### src/rtl/tlk2711_nch_hub.sv
// Register-bus fabric and interrupt aggregator for NUM_CH tlk2711 channels.
// Decodes channel/hub windows, pipelines reads at fixed latency 3, owns the IRQ registers.
module tlk2711_nch_hub #(
  parameter int unsigned NUM_CH         = 4,
  parameter logic [15:0] CH_ADDR_STRIDE = 16'h0100,
  parameter logic [15:0] CH_ADDR_MASK   = 16'h00ff,
  parameter logic [15:0] HUB_ADDR_BASE  = 16'hF000,
  parameter logic [15:0] HUB_VERSION    = 16'h0002
) (
  input  logic                  ps_clk,
  input  logic                  ps_rst,
  input  logic                  i_reg_wen,
  input  logic [15:0]           i_reg_waddr,
  input  logic [63:0]           i_reg_wdata,
  input  logic                  i_reg_ren,
  input  logic [15:0]           i_reg_raddr,
  output logic [63:0]           o_reg_rdata,
  output logic                  o_reg_rvalid,
  output logic [NUM_CH-1:0]     o_ch_reg_wen,
  output logic [15:0]           o_ch_reg_waddr,
  output logic [63:0]           o_ch_reg_wdata,
  output logic [NUM_CH-1:0]     o_ch_reg_ren,
  output logic [15:0]           o_ch_reg_raddr,
  input  logic [NUM_CH*64-1:0]  i_ch_reg_rdata,
  input  logic [NUM_CH*3-1:0]   i_ch_irq,
  output logic [NUM_CH-1:0]     o_ch_irq,
  output logic                  o_irq
);

  localparam int unsigned IrqW = 3 * NUM_CH;
  localparam int unsigned IdxW = (NUM_CH > 1) ? $clog2(NUM_CH) : 1;

  typedef enum logic [1:0] {TagNone = 2'd0, TagCh = 2'd1, TagHub = 2'd2} tag_e;

  typedef struct packed {
    tag_e            tag;
    logic [IdxW-1:0] idx;
  } dec_t;

  // Hub window wins over any overlapping channel window.
  function automatic dec_t decode(input logic [15:0] addr);
    dec_t d;
    d.tag = TagNone;
    d.idx = '0;
    for (int unsigned k = 0; k < NUM_CH; k++) begin
      if ((addr & ~CH_ADDR_MASK) == 16'(k * CH_ADDR_STRIDE)) begin
        d.tag = TagCh;
        d.idx = IdxW'(k);
      end
    end
    if ((addr & 16'hff00) == HUB_ADDR_BASE) d.tag = TagHub;
    return d;
  endfunction

  dec_t wdec, rdec;

  logic [NUM_CH-1:0] ch_wen_d, ch_wen_q, ch_ren_d, ch_ren_q;
  logic [15:0]       ch_waddr_d, ch_waddr_q, ch_raddr_d, ch_raddr_q;
  logic [63:0]       ch_wdata_d, ch_wdata_q;
  logic              hub_wen_d, hub_wen_q;
  logic [7:0]        hub_woff_d, hub_woff_q;
  logic [63:0]       hub_wdata_d, hub_wdata_q;

  logic              rv1_d, rv1_q, rv2_d, rv2_q;
  tag_e              tag1_d, tag1_q, tag2_d, tag2_q;
  logic [IdxW-1:0]   idx1_d, idx1_q, idx2_d, idx2_q;
  logic [7:0]        hoff1_d, hoff1_q;
  logic [63:0]       hub_rdata2_d, hub_rdata2_q, ch_sel;
  logic [63:0]       rdata_d, rdata_q;
  logic              rvalid_d, rvalid_q;

  logic [IrqW-1:0]   irq_prev_q, pend_d, pend_q, en_d, en_q, w1c;
  logic [NUM_CH-1:0] ch_irq_d, ch_irq_q;
  logic              irq_d, irq_q;

  always_comb begin
    wdec        = decode(i_reg_waddr);
    ch_wen_d    = '0;
    ch_waddr_d  = '0;
    ch_wdata_d  = '0;
    hub_wen_d   = 1'b0;
    hub_woff_d  = '0;
    hub_wdata_d = '0;
    if (i_reg_wen) begin
      case (wdec.tag)
        TagCh: begin
          ch_wen_d[wdec.idx] = 1'b1;
          ch_waddr_d         = i_reg_waddr & CH_ADDR_MASK;
          ch_wdata_d         = i_reg_wdata;
        end
        TagHub: begin
          hub_wen_d   = 1'b1;
          hub_woff_d  = i_reg_waddr[7:0];
          hub_wdata_d = i_reg_wdata;
        end
        default: ;
      endcase
    end
  end

  always_comb begin
    rdec       = decode(i_reg_raddr);
    rv1_d      = i_reg_ren;
    tag1_d     = i_reg_ren ? rdec.tag : TagNone;
    idx1_d     = rdec.idx;
    hoff1_d    = i_reg_raddr[7:0];
    ch_ren_d   = '0;
    ch_raddr_d = '0;
    if (i_reg_ren && rdec.tag == TagCh) begin
      ch_ren_d[rdec.idx] = 1'b1;
      ch_raddr_d         = i_reg_raddr & CH_ADDR_MASK;
    end
  end

  // Hub data is captured one stage early so it lines up with the channel return.
  always_comb begin
    rv2_d        = rv1_q;
    tag2_d       = tag1_q;
    idx2_d       = idx1_q;
    hub_rdata2_d = '0;
    if (tag1_q == TagHub) begin
      case (hoff1_q)
        8'h00:   hub_rdata2_d = 64'(pend_q);
        8'h08:   hub_rdata2_d = 64'(en_q);
        8'h10:   hub_rdata2_d = 64'(i_ch_irq);
        8'h18:   hub_rdata2_d = {32'h0, 16'(NUM_CH), HUB_VERSION};
        default: hub_rdata2_d = '0;
      endcase
    end
  end

  always_comb begin
    ch_sel = '0;
    for (int unsigned k = 0; k < NUM_CH; k++) begin
      if (idx2_q == IdxW'(k)) ch_sel = i_ch_reg_rdata[64*k +: 64];
    end
    rvalid_d = rv2_q;
    rdata_d  = '0;
    if (rv2_q) begin
      case (tag2_q)
        TagCh:   rdata_d = ch_sel;
        TagHub:  rdata_d = hub_rdata2_q;
        default: rdata_d = '0;
      endcase
    end
  end

  // A new rising edge beats a simultaneous write-1-to-clear.
  always_comb begin
    w1c    = (hub_wen_q && hub_woff_q == 8'h00) ? hub_wdata_q[IrqW-1:0] : '0;
    pend_d = (pend_q & ~w1c) | (i_ch_irq & ~irq_prev_q);
    en_d   = (hub_wen_q && hub_woff_q == 8'h08) ? hub_wdata_q[IrqW-1:0] : en_q;
    for (int unsigned k = 0; k < NUM_CH; k++) begin
      ch_irq_d[k] = |(pend_q[3*k +: 3] & en_q[3*k +: 3]);
    end
    irq_d = |ch_irq_d;
  end

  always_ff @(posedge ps_clk or posedge ps_rst) begin
    if (ps_rst) begin
      ch_wen_q     <= '0;
      ch_waddr_q   <= '0;
      ch_wdata_q   <= '0;
      hub_wen_q    <= 1'b0;
      hub_woff_q   <= '0;
      hub_wdata_q  <= '0;
      ch_ren_q     <= '0;
      ch_raddr_q   <= '0;
      rv1_q        <= 1'b0;
      tag1_q       <= TagNone;
      idx1_q       <= '0;
      hoff1_q      <= '0;
      rv2_q        <= 1'b0;
      tag2_q       <= TagNone;
      idx2_q       <= '0;
      hub_rdata2_q <= '0;
      rdata_q      <= '0;
      rvalid_q     <= 1'b0;
      irq_prev_q   <= '0;
      pend_q       <= '0;
      en_q         <= '0;
      ch_irq_q     <= '0;
      irq_q        <= 1'b0;
    end else begin
      ch_wen_q     <= ch_wen_d;
      ch_waddr_q   <= ch_waddr_d;
      ch_wdata_q   <= ch_wdata_d;
      hub_wen_q    <= hub_wen_d;
      hub_woff_q   <= hub_woff_d;
      hub_wdata_q  <= hub_wdata_d;
      ch_ren_q     <= ch_ren_d;
      ch_raddr_q   <= ch_raddr_d;
      rv1_q        <= rv1_d;
      tag1_q       <= tag1_d;
      idx1_q       <= idx1_d;
      hoff1_q      <= hoff1_d;
      rv2_q        <= rv2_d;
      tag2_q       <= tag2_d;
      idx2_q       <= idx2_d;
      hub_rdata2_q <= hub_rdata2_d;
      rdata_q      <= rdata_d;
      rvalid_q     <= rvalid_d;
      irq_prev_q   <= i_ch_irq;
      pend_q       <= pend_d;
      en_q         <= en_d;
      ch_irq_q     <= ch_irq_d;
      irq_q        <= irq_d;
    end
  end

  assign o_ch_reg_wen   = ch_wen_q;
  assign o_ch_reg_waddr = ch_waddr_q;
  assign o_ch_reg_wdata = ch_wdata_q;
  assign o_ch_reg_ren   = ch_ren_q;
  assign o_ch_reg_raddr = ch_raddr_q;
  assign o_reg_rdata    = rdata_q;
  assign o_reg_rvalid   = rvalid_q;
  assign o_ch_irq       = ch_irq_q;
  assign o_irq          = irq_q;

endmodule
### config.mk
export PLATFORM = asap7
export DESIGN_NAME = tlk2711_nch_hub
export DESIGN_NICKNAME = d
export VERILOG_FILES = /design/src/rtl/tlk2711_nch_hub.sv
export SDC_FILE = /design/constraint.sdc
export NUM_CORES = 1
export LEC_CHECK = 0
export ABC_AREA = 1
export BUFFER_PORTS_ARGS = -buffer_cell BUFx2_ASAP7_75t_R
export CAP_MARGIN = 20
export CELL_PAD_IN_SITES_DETAIL_PLACEMENT = 1
export CELL_PAD_IN_SITES_GLOBAL_PLACEMENT = 1
export CORE_MARGIN = 1
export CORE_UTILIZATION = 39
export CORNER = TC
export CTS_CLUSTER_SIZE = 8
export DETAILED_ROUTE_END_ITERATION = 12
export PLACE_DENSITY_LB_ADDON = 0.1
export SLEW_MARGIN = 15
export SYNTH_ARGS = -nofsm -noshare
export SYNTH_HDL_FRONTEND = slang
export SYNTH_SLANG_ARGS = --single-unit
### constraint.sdc
# times in ps, capacitances in fF
create_clock -name ps_clk -period 930 [get_ports ps_clk]
set_input_delay 0 -clock ps_clk [delete_from_list [all_inputs] [get_ports ps_clk]]
set_output_delay 0 -clock ps_clk [all_outputs]
set_load 3 [all_outputs]
After elaboration in Yosys (flattened, before gate mapping). Index checks and enable logic that the tools add are counted. W data, S select, Z words.

Bits in registers: 313. Bits of input ports: 368. Word-level logic and storage cells: 110.

$lt $le $gt $ge: 4. Eq/ne operators: 21. Multiplexer cells: 38. Bitwise gates (word level): 9. Reductions and logical operators: 15.

Operators with widths (count): $mux W64 (7); $pmux W64 S2 (1); $pmux W19 S4 (1); $mux W12 (3); $eq A8 B2 Y1 const B (4); $logic_not A16 Y1 (2); $mux W8 (4); $and A12 B12 Y12 (2); $mux W4 (6); $not A12 Y12 (2); $mux W19 (1); $eq A8 B1 Y1 const B (2); $eq A8 B4 Y1 const B (2); $eq A8 B5 Y1 const B (2); $eq A8 B8 Y1 const B (2); $logic_not A8 Y1 (2); $mux W16 (1); $mux W3 (5); $and A3 B3 Y3 (4); $or A12 B12 Y12 (1); $reduce_or A12 Y1 (1); $reduce_or A3 Y1 (4); $eq A2 B2 Y1 const B (5); $eq A2 B1 Y1 const B (4); other kinds (7) (19).

Logic depth before layout (Yosys ltp). Gate-level depths: netlist of the first run.

Depth after elaboration: 11. Gate-level depth with buffers: 7. Mapped depth without buffers: 6.

Least setup slack after synthesis of the first run. No wires, ideal clock.

Path kind: flip-flop to flip-flop. Start point: reg idx2_q[1]. End point: reg rdata_q[3], in the netlist o_reg_rdata[3]. Library setup time: 28.5 ps. Data arrival time: 206.0 ps. Data required time: 901.5 ps. Slack: 695.5 ps. Stages on the path, launching flop included: 7. Clock period less this slack: 234.5 ps. Cell sequence: DFFASRHQNx1 -> INVx3 -> BUFx3 -> OAI21x1 -> OAI21x1 -> OAI21x1 -> AOI21x1.

Cells in the longest elaborated chain, start to end: 7.

Ends and longest elaborated chain: from (decl) (line 66) `logic [IdxW-1:0] idx1_d, idx1_q, idx2_d, idx2_q;`; from (signal assigned) (line 199) `idx2_q <= idx2_d;`; $logic_not A2 Y1 (line 135) `if (idx2_q == IdxW'(k)) ch_sel = i_ch_reg_rdata[64*k +: 64];`; $mux W64 (3 in series) (line 135); $mux W64 (*) (line 135); $pmux W64 S2 (*) (line 140) `case (tag2_q)`; $mux W64 (*) (line 139) `if (rv2_q) begin`; via rdata_d[3] (line 69) `logic [63:0] rdata_d, rdata_q;`; to (signal assigned) (line 201) `rdata_q <= rdata_d;`; to (decl) (line 69).

The timed path passes the listed nets; every way through them passes the cells marked *. A chain may end at the register's enable or synchronous reset.

Worst setup path after layout of the first run.
Start point: reg idx2_q[1]. End point: reg rdata_q[24], in the netlist o_reg_rdata[24].

The elaborated chain is that of the path after synthesis.

==> results of run 1 <==
stage by stage:
| step | cells | setup slack [ps] | area [um^2] | power (W) | hold WS [ps] |
|---|---|---|---|---|---|
| after global routing | 3077 | 440.3 | 308.5 | 0.0007299 | -50.91 |
| after CTS | 2559 | 520.8 | 269.9 | 0.0006712 | -69.42 |
| after detailed placement | 2090 | 548.2 | 226.7 | 0.0002529 | 7.146 |
| after floorplan | 1482 | 251.8 | 189.9 | 0.0002210 | -10.38 |
| after global placement | 2090 | 559.3 | 226.7 | 0.0002526 | 7.196 |
| final | 3077 | 446.2 | 308.5 | 0.0007177 | -48.33 |
metal layers:
metal / share of wire [%] / vias to the layer above
M3: 48 / 2286
M4: 17 / 450
M1: - / 6901
M7: 0.095 / -
M2: 28 / 11030
M6: 0.053 / 4
M5: 6.9 / 10
power breakdown:
| group | switching, W | internal (W) |
|---|---|---|
| logic | 0.0000584 | 0.0000657 |
| clock network | 0.000155 | 0.000253 |
| registers | 0.00000189 | 0.000184 |
registers in the layout (all words and copies together) (netlist names), 2 cells and up:
signal          count
en_q               12
hoff1_q             8
hub_rdata2_q       13
hub_wdata_q        12
hub_woff_q          8
idx1_q              2
idx2_q              2
irq_prev_q         12
o_ch_irq            4
o_ch_reg_raddr      8
o_ch_reg_ren        4
o_ch_reg_waddr      8
o_ch_reg_wdata     64
o_ch_reg_wen        4
o_reg_rdata        64
pend_q             12
tag1_q              2
tag2_q              2
critical path: stages, from the launching register on:
cell and delay [ps]:
DFFASRHQNx1 55, BUFx3 45, NOR2x2 83, BUFx3 101, AOI221x1 47, BUFx2 34, AOI21x1 12, BUFx2 19
BUFx2 16, BUFx2 16
cell type report:
type                       instances  area [um^2]  area share [%]
clock buffer                      37        10.99           3.563
timing repair buffer            1482        109.1           35.35
multi-input combinational        608        65.64           21.27
inverter                         283        12.61           4.088
tap                              156        4.549           1.474
clock inverter                     3       0.9623          0.3119
tie                              262        11.46           3.714
sequential                       246        93.25           30.22
synth_stat cells (all sizes together):
master     count
AND2          76
AND3          46
AND4           1
AND5           1
AO21          47
AO22           4
AOI21         69
AOI211         8
AOI22          8
AOI221        27
BUF           83
DFFASRHQN    246
INV          283
NAND2         62
NAND3          3
NOR2          69
NOR3          32
OA21          45
OAI21         75
OR2           10
OR3           22
OR4            3
TIEHI          1
TIELO          1
kinds of logic after synthesis:
kind of cell | count (synthesis) | share of synthesized area (%)
other | 2 | 0.04901
buffers and inverters | 366 | 10.93
AO/OA/AOI/OAI | 283 | 19.11
AND/OR/NAND/NOR | 325 | 17.67
flip-flops | 246 | 52.25
worst min path at each step:
stage                              from         endpoint  slack (ps)  cells after the start
finish              i_ch_reg_rdata[232]  o_reg_rdata[40]         -48                      4
global placement         i_reg_raddr[6]       hoff1_q[6]           7                      1
global route        i_ch_reg_rdata[232]  o_reg_rdata[40]         -51                      4
floorplan                i_reg_raddr[0]       hoff1_q[0]         -10                      0
CTS                  i_ch_reg_rdata[36]  o_reg_rdata[36]         -69                      3
detailed placement       i_reg_raddr[6]       hoff1_q[6]           7                      1
what timing repair did:
item	4_1_cts	5_1_grt
resized for setup	0	0
hold endpoints to repair	283	245
hold buffers	429	516
==> summary.txt, run 1 <==
Run status
  • Status: finished, violations left
  • Violated checks: negative hold slack

CTS
  • Skew-Pair Late Insertion Delay: 94 ps
  • H-tree Lvls: 2
  • Root Buffer: BUFx8
  • Num CTS Buffers: 36
  • CTS tree: done
  • Setup Buffers After CTS: 0
  • Clk slew on worst S/H paths: just over 10 ps
  • # clock sinks: 246
  • CTS Buffer Depth: 3

Global route
  • Grt M3 use: 28.27%
  • All-layer global routing usage: 14.76%
  • First-pass GRT wire length: 10.06 mm
  • Grt M2 use: 31.25%
  • Largest net degree at the start of global routing: 119
  • Grt total ovfl: 0
  • Top Usage Layer GRT: M2
  • Grt M4 use: under 10%
  • Vias in the first global route: around 16000

Floorplan
  • Initial Util: about two fifths
  • IO Pins: 542
  • Die Y-Extent: 23.39 um
  • Placeable Area: 449.2 um^2
  • Cell Rows: 78
  • Die X: between 20 and 25 um
  • Full die area: 547.2 um^2

Timing
  • Min Tclk post-route: 483.8 ps
  • Max Clk Rate: between 2000 and 2500 MHz
  • Worst Skew: 11.32 ps
  • Endpoints failing setup: 0
  • Worst-margin pin slew: 261.2 ps
  • RSZ-0062 raised after global routing: no
  • Final slew viol count: 0
  • Slew headroom: 18.38%
  • Final worst hold slack: -48.33 ps
  • Setup TNS: 0 ps
  • Fin. Hold Viols: 55
  • Period utilisation layout: a little over half

Yosys
  • Yosys warns: 1
  • Synth top area cells: DFFASRHQNx1 (52%), INVx1 (6.7%), OAI21x1 (4.9%)
  • Synth Cell Area: 178.5 um^2
  • Post-synthesis sequential area ratio: 52.25%
  • Cells after synthesis: 1222
  • Dominant cell type by area after synthesis: DFFASRHQNx1
  • Post-synth top area share: 52.25%
  • Seq cells post-synth: 246
  • Synth cell types: 33
  • Avg Inst Size Synth: 0.1461 um^2

Cells and area
  • Most frequent cells in the layout: BUFx2 (1469), INVx1 (273), DFFASRHQNx1 (246), TIEHIx1 (246), OAI21x1 (75)
  • Share of cells above drive strength 1: about 57%
  • Commonest non-fill, non-tap cell in the layout: BUFx2
  • Filler instances: ~3900
  • Layout net count: 3287
  • Ant diodes: 0
  • Area overhead of the layout relative to synthesis: 72.86%
  • Fin util: 68.69%

Worst setup path
  • Reg2Reg Setup Slack: about 450 ps
  • Launch point of the worst path: idx2_q[1]
  • Kind of critical path: reg -> reg
  • Worst Reg-to-Reg Cells: 9
  • Arr. time, crit path: around 550 ps
  • Critical Path RT: ~1000 ps
  • Startpoint types: flop
  • R2r endpoint: o_reg_rdata[24]
  • CP max FO: between 50 and 60
  • Worst setup path end: o_reg_rdata[24]
  • R2r startpoint: idx2_q[1]
  • CP endpoint kind: flop

Placement
  • IO Port Bufs: 525
  • HPWL after DPL: 4.249 mm
  • Placer Congestion: between 0.5 and 0.6

Routing
  • Via count: about 21000
  • Residual DRC count: 0
  • M4 wire length: 1.570 mm
  • Routed vias/inst: 6.720
  • Routed length on M2: roughly 2.7 mm
  • Routed wl M3: 4.529 mm
  • Post-DRT Antenna Nets: 0
  • First drt pass iteration count: 4
  • WL/cell: between 3 and 4 um
  • Initial drt markers: 370
  • Drt total wl: 9.442 mm

Power and ir drop
  • VDD IR max: around 1500 uV
  • Static Leak: 257.9 nW
  • Power Dens Cells: around 2300 nW/um^2

Job
  • MaxCap Viol Count: 0

Worst hold path
  • Worst hold path class: in -> reg
Power figures use the tool's default switching activity.
==> inputs of run 2 (changes only) <==
- clock period: 930 -> 485 ps (I/O delays scaled with it)
==> run 2 against run 1 <==
  * The flow still finishes with violations (negative hold slack)
  * Setup slack worse by 390 ps
  * Cell count is 0.16% higher
  * Sequential share of layout area hardly changed
  * Global-route usage is 0.20 points higher
==> summary.txt, run 2 (same netlist as run 1, synthesis figures left out) <==
Run status
  • Status: finished, violations left
  • Violated checks: negative hold slack

Placement
  • Post-DP Area: 227.4 um^2 (+0.31%)
  • Placed insts: 2095 (+0.24%)
  • IO Port Bufs: 525 (unchanged)
  • HPWL after DPL: 4.369 mm (+2.8%)
  • Placer Congestion: 0.5740 (about the same)
  • Pre-CTS setup slack: 131.2 ps (-417.1 ps)

Timing
  • Setup TNS: 0 ps (unchanged)
  • Worst-margin pin slew: 220.2 ps (-41.00 ps)
  • Max Clk Rate: 2357 MHz (+14%)
  • Worst Skew: 8.877 ps (-2.443 ps)
  • Endpoints failing setup: 0 (unchanged)
  • Final worst hold slack: -45.27 ps (+3.058 ps)
  • Final WS setup: 60.67 ps (-385.5 ps)
  • Final slew viol count: 0 (unchanged)
  • RSZ-0062 raised after global routing: no
  • Fin. Hold Viols: 45 (-18%)
  • Min Tclk post-route: 424.3 ps (-59.46 ps)
  • Period utilisation layout: 87.49% (+35 points)
  • Slew headroom: 31.19% (+13 points)

Floorplan
  • Die X: 23.39 um (unchanged)
  • Initial Util: 39.73% (unchanged)
  • IO Pins: 542 (unchanged)
  • Die Y-Extent: 23.39 um (unchanged)
  • Cell Rows: 78 (unchanged)
  • Full die area: 547.2 um^2 (unchanged)
  • Placeable Area: 449.2 um^2 (unchanged)

Job
  • MaxCap Viol Count: 0 (unchanged)

Worst setup path
  • Arr. time, crit path: 491 ps (-62 ps)
  • Kind of critical path: reg -> reg
  • Critical Path RT: 552 ps (-448 ps)
  • Startpoint types: flop
  • CP max FO: 71 (+31%)
  • CP endpoint kind: flop

Power and ir drop
  • Static Leak: 259.4 nW (+0.57%)
  • Power Dens Cells: 4414 nW/um^2 (+90%)
  • VDD IR max: 2603 uV (+76%)

Cells and area
  • Ant diodes: 0 (unchanged)
  • Layout net count: 3293 (+0.18%)
  • Share of cells above drive strength 1: 57.21% (+0.073 points)
  • Commonest non-fill, non-tap cell in the layout: BUFx2
  • Fin cells: 3082 (+0.16%)
  • Most frequent cells in the layout: BUFx2 (1471), INVx1 (273), DFFASRHQNx1 (246), TIEHIx1 (246), OAI21x1 (75)
  • Area overhead of the layout relative to synthesis: 72.99% (about the same)
  • Post-route cell area: 308.8 um^2 (about the same)

CTS
  • Num CTS Buffers: 36 (unchanged)
  • Hold_buf cts: 431 (+0.47%)
  • Root Buffer: BUFx8
  • H-tree Lvls: 2 (unchanged)
  • # clock sinks: 246 (unchanged)
  • Clk slew on worst S/H paths: 11 ps (about the same)
  • CTS Buffer Depth: 3 (unchanged)
  • Post-cts resize count: 0 (unchanged)
  • Setup Buffers After CTS: 0 (unchanged)
  • Skew-Pair Late Insertion Delay: 91 ps (-3 ps)
  • CTS tree: done

Routing
  • Drt total wl: 9.418 mm (-0.25%)
  • Via count: 20630 (-0.23%)
  • Routed wl M3: 4.589 mm (+1.3%)
  • Routed length on M2: 2.690 mm (+0.45%)
  • First drt pass iteration count: 4 (unchanged)
  • Initial drt markers: 340 (-8.1%)
  • Residual DRC count: 0 (unchanged)
  • M4 wire length: 1.535 mm (-2.2%)
  • WL/cell: 3.056 um (-0.42%)
  • Routed vias/inst: 6.694 (-0.39%)
  • Post-DRT Antenna Nets: 0 (unchanged)

Global route
  • Grt total ovfl: 0 (unchanged)
  • Vias in the first global route: 15930 (-0.45%)
  • First-pass GRT wire length: 10.15 mm (+0.90%)
  • All-layer global routing usage: 14.96% (+0.20 points)
  • Largest net degree at the start of global routing: 131 (+10%)

Worst hold path
  • Worst hold path class: in -> reg
run 2: cell count changes in the layout (fill, tap and decap cells not counted):
cell	previous run	this run
BUFx2	1469	1471
BUFx3	9	11
BUFx6f	1	3
BUFx10	0	1
BUFx8	7	6
CKINVDCx16	1	0
INVx4	1	0
INVx6	0	1
run 2: area by class of cell:
type / count / area, um^2
Clock inverter: 2 / 0.5249
Inverter: 283 / 12.64
Sequential cell: 246 / 93.25
Clock buffer: 37 / 10.99
Multi-Input combinational cell: 608 / 65.64
Tap cell: 156 / 4.549
Timing Repair Buffer: 1488 / 109.7
Tie cell: 262 / 11.46
Fill cell: 3922 / 140.4
run 2: report_power, final:
part	total, W	internal [W]	switching [W]
Clock	0.000768	0.000480	0.000288
Combinational	0.000239	0.000126	0.000113
Sequential	0.000356	0.000353	0.00000272
Total	0.00136	0.000959	0.000404
run 2: path summary, 6_finish.rpt:
check                                    start                  to  cells after the start  slack [ps]
setup / recovery                     idx2_q[1]     o_reg_rdata[34]                      8          61
max in group asynchronous               ps_rst     o_reg_rdata[41]                     10         232
hold reg to reg                          rv1_q               rv2_q                      1          40
setup reg to reg                     idx2_q[1]     o_reg_rdata[34]                      8          61
min in group asynchronous               ps_rst  o_ch_reg_wdata[33]                      7          14
hold / removal             i_ch_reg_rdata[102]     o_reg_rdata[38]                      4         -45
run 2: worst max-delay path: stages (launching register included):
cell,delay (ps)
DFFASRHQNx1,108
NOR2x2,57
BUFx10,48
AOI221x1,40
BUFx2,35
AOI21x1,13
BUFx2,20
BUFx2,17
BUFx2,17
run 2: routing by layer:
| metal | global-route usage (%) | part of all wire [%] |
|---|---|---|
| M7 | 0 | 0 |
| M6 | 0 | 0 |
| M5 | 5.395 | 6.4 |
| M4 | 8.428 | 16 |
| M3 | 29.04 | 49 |
| M2 | 31.18 | 29 |
run 2: per-stage QoR:
stage	hold slack, ps	power, W	util [%]
after CTS	-67.04	0.001276	60.19
final	-45.27	0.001363	68.74
after global routing	-48.60	0.001386	68.74
after global placement	7.270	0.0004859	50.63
after floorplan	-10.38	0.0004231	-
after detailed placement	7.202	0.0004866	50.63
==> inputs of run 3 (changes only) <==
- GPL_TIMING_DRIVEN: not set -> 1
- RECOVER_POWER: not set -> 25
- REMOVE_ABC_BUFFERS: not set -> 1
==> run 3 against run 2 <==
  * Critical endpoint is now o_reg_rdata[35]
  * Worst hold slack gained 2.0 ps
  * Flip-flop and latch count is the same
  * Via count up 1.3%
  * Sequential power about the same
  * Setup slack worse by 5.3 ps
  * Register-to-register slack gained 9 ps
  * Total power is 2.1% higher
  * The flow still finishes with violations (negative hold slack)
  * Core utilization about the same
  * Cell count rose by 0.16%
  * Count of clock-buffer cells in the layout is 2 higher
  * Clock power increased by 3.9%
  * Non-clock buffer count grew 4
==> summary.txt, run 3 (same netlist as run 1, synthesis figures left out) <==
Run status
  • Status: finished, violations left
  • Violated checks: negative hold slack

Worst setup path
  • Arr. time, crit path: 538 ps (+47 ps)
  • Slowest cell on crit path: BUFx2
  • Critical Path Stages: 10 (+2)
  • Critical Path RT: 593 ps (+41 ps)
  • Critical path cell sequence: BUFx2 -> BUFx2 -> BUFx2 -> BUFx2 -> BUFx2 -> INVx4 -> BUFx2 -> BUFx2 -> BUFx2 -> BUFx2
  • R2r startpoint: idx2_q[0]
  • CP endpoint kind: asynchronous set/reset pin
  • Worst Reg-to-Reg Cells: 9 (+1)
  • Reg2Reg Setup Slack: 70 ps (+9 ps)
  • Startpoint types: primary input
  • Bufs and invs on worst path: 10 (+5)
  • Kind of critical path: in -> async
  • Worst setup path end: o_reg_rdata[35]
  • Max incr delay on CP: 130 ps (+22 ps)
  • Critical Path Most Common Cell: BUFx2
  • CP max FO: 53 (-25%)
  • R2r endpoint: o_reg_rdata[20]
  • Launch point of the worst path: ps_rst
  • Crit path max-delay family: buffers and inverters

Cells and area
  • Area overhead of the layout relative to synthesis: 72.99% (about the same)
  • Commonest non-fill, non-tap cell in the layout: BUFx2
  • Share of cells above drive strength 1: 57.25% (about the same)
  • Most frequent cells in the layout: BUFx2 (1479), INVx1 (274), DFFASRHQNx1 (246), TIEHIx1 (246), OAI21x1 (75)
  • Layout net count: 3297 (+0.12%)
  • Post-route cell area: 308.8 um^2 (about the same)
  • Filler instances: 3945 (+0.59%)
  • Ant diodes: 0 (unchanged)

Routing
  • Post-DRT Antenna Nets: 0 (unchanged)
  • Residual DRC count: 0 (unchanged)
  • Drt total wl: 9.647 mm (+2.4%)
  • Initial drt markers: 366 (+7.6%)
  • Via count: 20900 (+1.3%)
  • Routed vias/inst: 6.772 (+1.2%)
  • First drt pass iteration count: 4 (unchanged)
  • WL/cell: 3.125 um (+2.3%)

Power and ir drop
  • VDD IR max: 3486 uV (+34%)
  • Power Dens Cells: 4505 nW/um^2 (+2.1%)
  • Static Leak: 259.5 nW (about the same)

Floorplan
  • Die Y-Extent: 23.39 um (unchanged)
  • Placeable Area: 449.2 um^2 (unchanged)
  • Full die area: 547.2 um^2 (unchanged)
  • IO Pins: 542 (unchanged)
  • Die X: 23.39 um (unchanged)
  • Cell Rows: 78 (unchanged)
  • Initial Util: 39.73% (unchanged)

CTS
  • Setup Buffers After CTS: 0 (unchanged)
  • # clock sinks: 246 (unchanged)
  • H-tree Lvls: 2 (unchanged)
  • Root Buffer: BUFx8
  • Hold_buf cts: 431 (unchanged)
  • CTS tree: done
  • Clk slew on worst S/H paths: 11 ps (about the same)
  • Skew-Pair Late Insertion Delay: 93 ps (+2 ps)
  • Num CTS Buffers: 36 (unchanged)
  • Post-cts resize count: 0 (unchanged)
  • CTS Buffer Depth: 3 (unchanged)

Timing
  • Max Clk Rate: 2328 MHz (-1.2%)
  • Worst-margin pin slew: 253.2 ps (+33.01 ps)
  • Fin. Hold Viols: 44 (-2.2%)
  • RSZ-0062 raised after global routing: no
  • Endpoints failing setup: 0 (unchanged)
  • Setup TNS: 0 ps (unchanged)
  • Final slew viol count: 0 (unchanged)
  • Final WS setup: 55.42 ps (-5.258 ps)
  • Min Tclk post-route: 429.6 ps (+5.258 ps)
  • Slew headroom: 20.88% (-10 points)
  • Worst Skew: 8.993 ps (+0.1154 ps)
  • Period utilisation layout: 88.57% (+1.1 points)
  • Final worst hold slack: -43.31 ps (+1.967 ps)

Global route
  • Largest net degree at the start of global routing: 94 (-28%)
  • First-pass GRT wire length: 9.945 mm (-2.0%)
  • Grt total ovfl: 0 (unchanged)
  • Vias in the first global route: 16120 (+1.2%)
  • All-layer global routing usage: 14.59% (-0.38 points)

Placement
  • Placer Congestion: 0.5608 (-2.3%)
  • Pre-CTS setup slack: 141.3 ps (+10.16 ps)
  • Post-DP Area: 227.6 um^2 (about the same)
  • IO Port Bufs: 525 (unchanged)
  • HPWL after DPL: 4.221 mm (-3.4%)

Job
  • MaxCap Viol Count: 0 (unchanged)

Worst hold path
  • Worst hold path class: in -> reg
-- run 3: cell count changes in the layout (fill, tap and decap cells not counted), sizes merged --
cell	delta
BUF	+6
INV	-1
-- run 3: worst min-delay path by stage --
stage | from | end | cells past startpoint
floorplan | i_reg_raddr[0] | hoff1_q[0] | 0
global placement | i_reg_raddr[5] | hoff1_q[5] | 1
detailed placement | i_reg_raddr[5] | hoff1_q[5] | 1
CTS | i_ch_reg_rdata[27] | o_reg_rdata[27] | 3
global route | i_ch_reg_rdata[153] | o_reg_rdata[25] | 4
finish | i_ch_reg_rdata[142] | o_reg_rdata[14] | 4
-- run 3: area by class of cell --
cell class              instances  area [um^2]  share of cell area (%)
repair buffers               1492        109.2                   35.38
flip-flops and latches        246        93.25                   30.20
multi-input cells             608        65.64                   21.26
inverters                     283        12.60                   4.080
clock buffers                  39        11.63                   3.768
tie cells                     262        11.46                   3.712
well taps                     156        4.549                   1.473
clock inverters                 1       0.3791                  0.1228
-- run 3: routing by layer --
metal / routed length, um / part of all wire [%] / vias up / GRT usage, %
M7: 3 / 0.031 / - / 0
M6: 0 / 0 / 6 / 0
M5: 677 / 7.0 / 6 / 5.844
M4: 1484 / 15 / 499 / 7.358
M3: 4800 / 50 / 2337 / 29.10
M2: 2682 / 28 / 11140 / 29.69
M1: - / - / 6921 / -
-- run 3: stage by stage --
stage / power [W] / instances / utilization, %
after global routing: 0.001414 / 3087 / 68.73
after global placement: 0.0004851 / 2096 / 50.67
final: 0.001391 / 3087 / 68.73
after detailed placement: 0.0004860 / 2096 / 50.67
after floorplan: 0.0004196 / 1399 / -
after CTS: 0.001300 / 2567 / 60.33
-- run 3: worst min-delay path: cells and delay by family --
family,cells,cell delay [ps]
buf+inv,2,35
compound gates,2,25
-- run 3: where the power goes --
group | switching (W) | total [W] | internal (W)
clock | 0.000292 | 0.000798 | 0.000506
sequential | 0.00000271 | 0.000356 | 0.000353
combinational | 0.000114 | 0.000237 | 0.000123
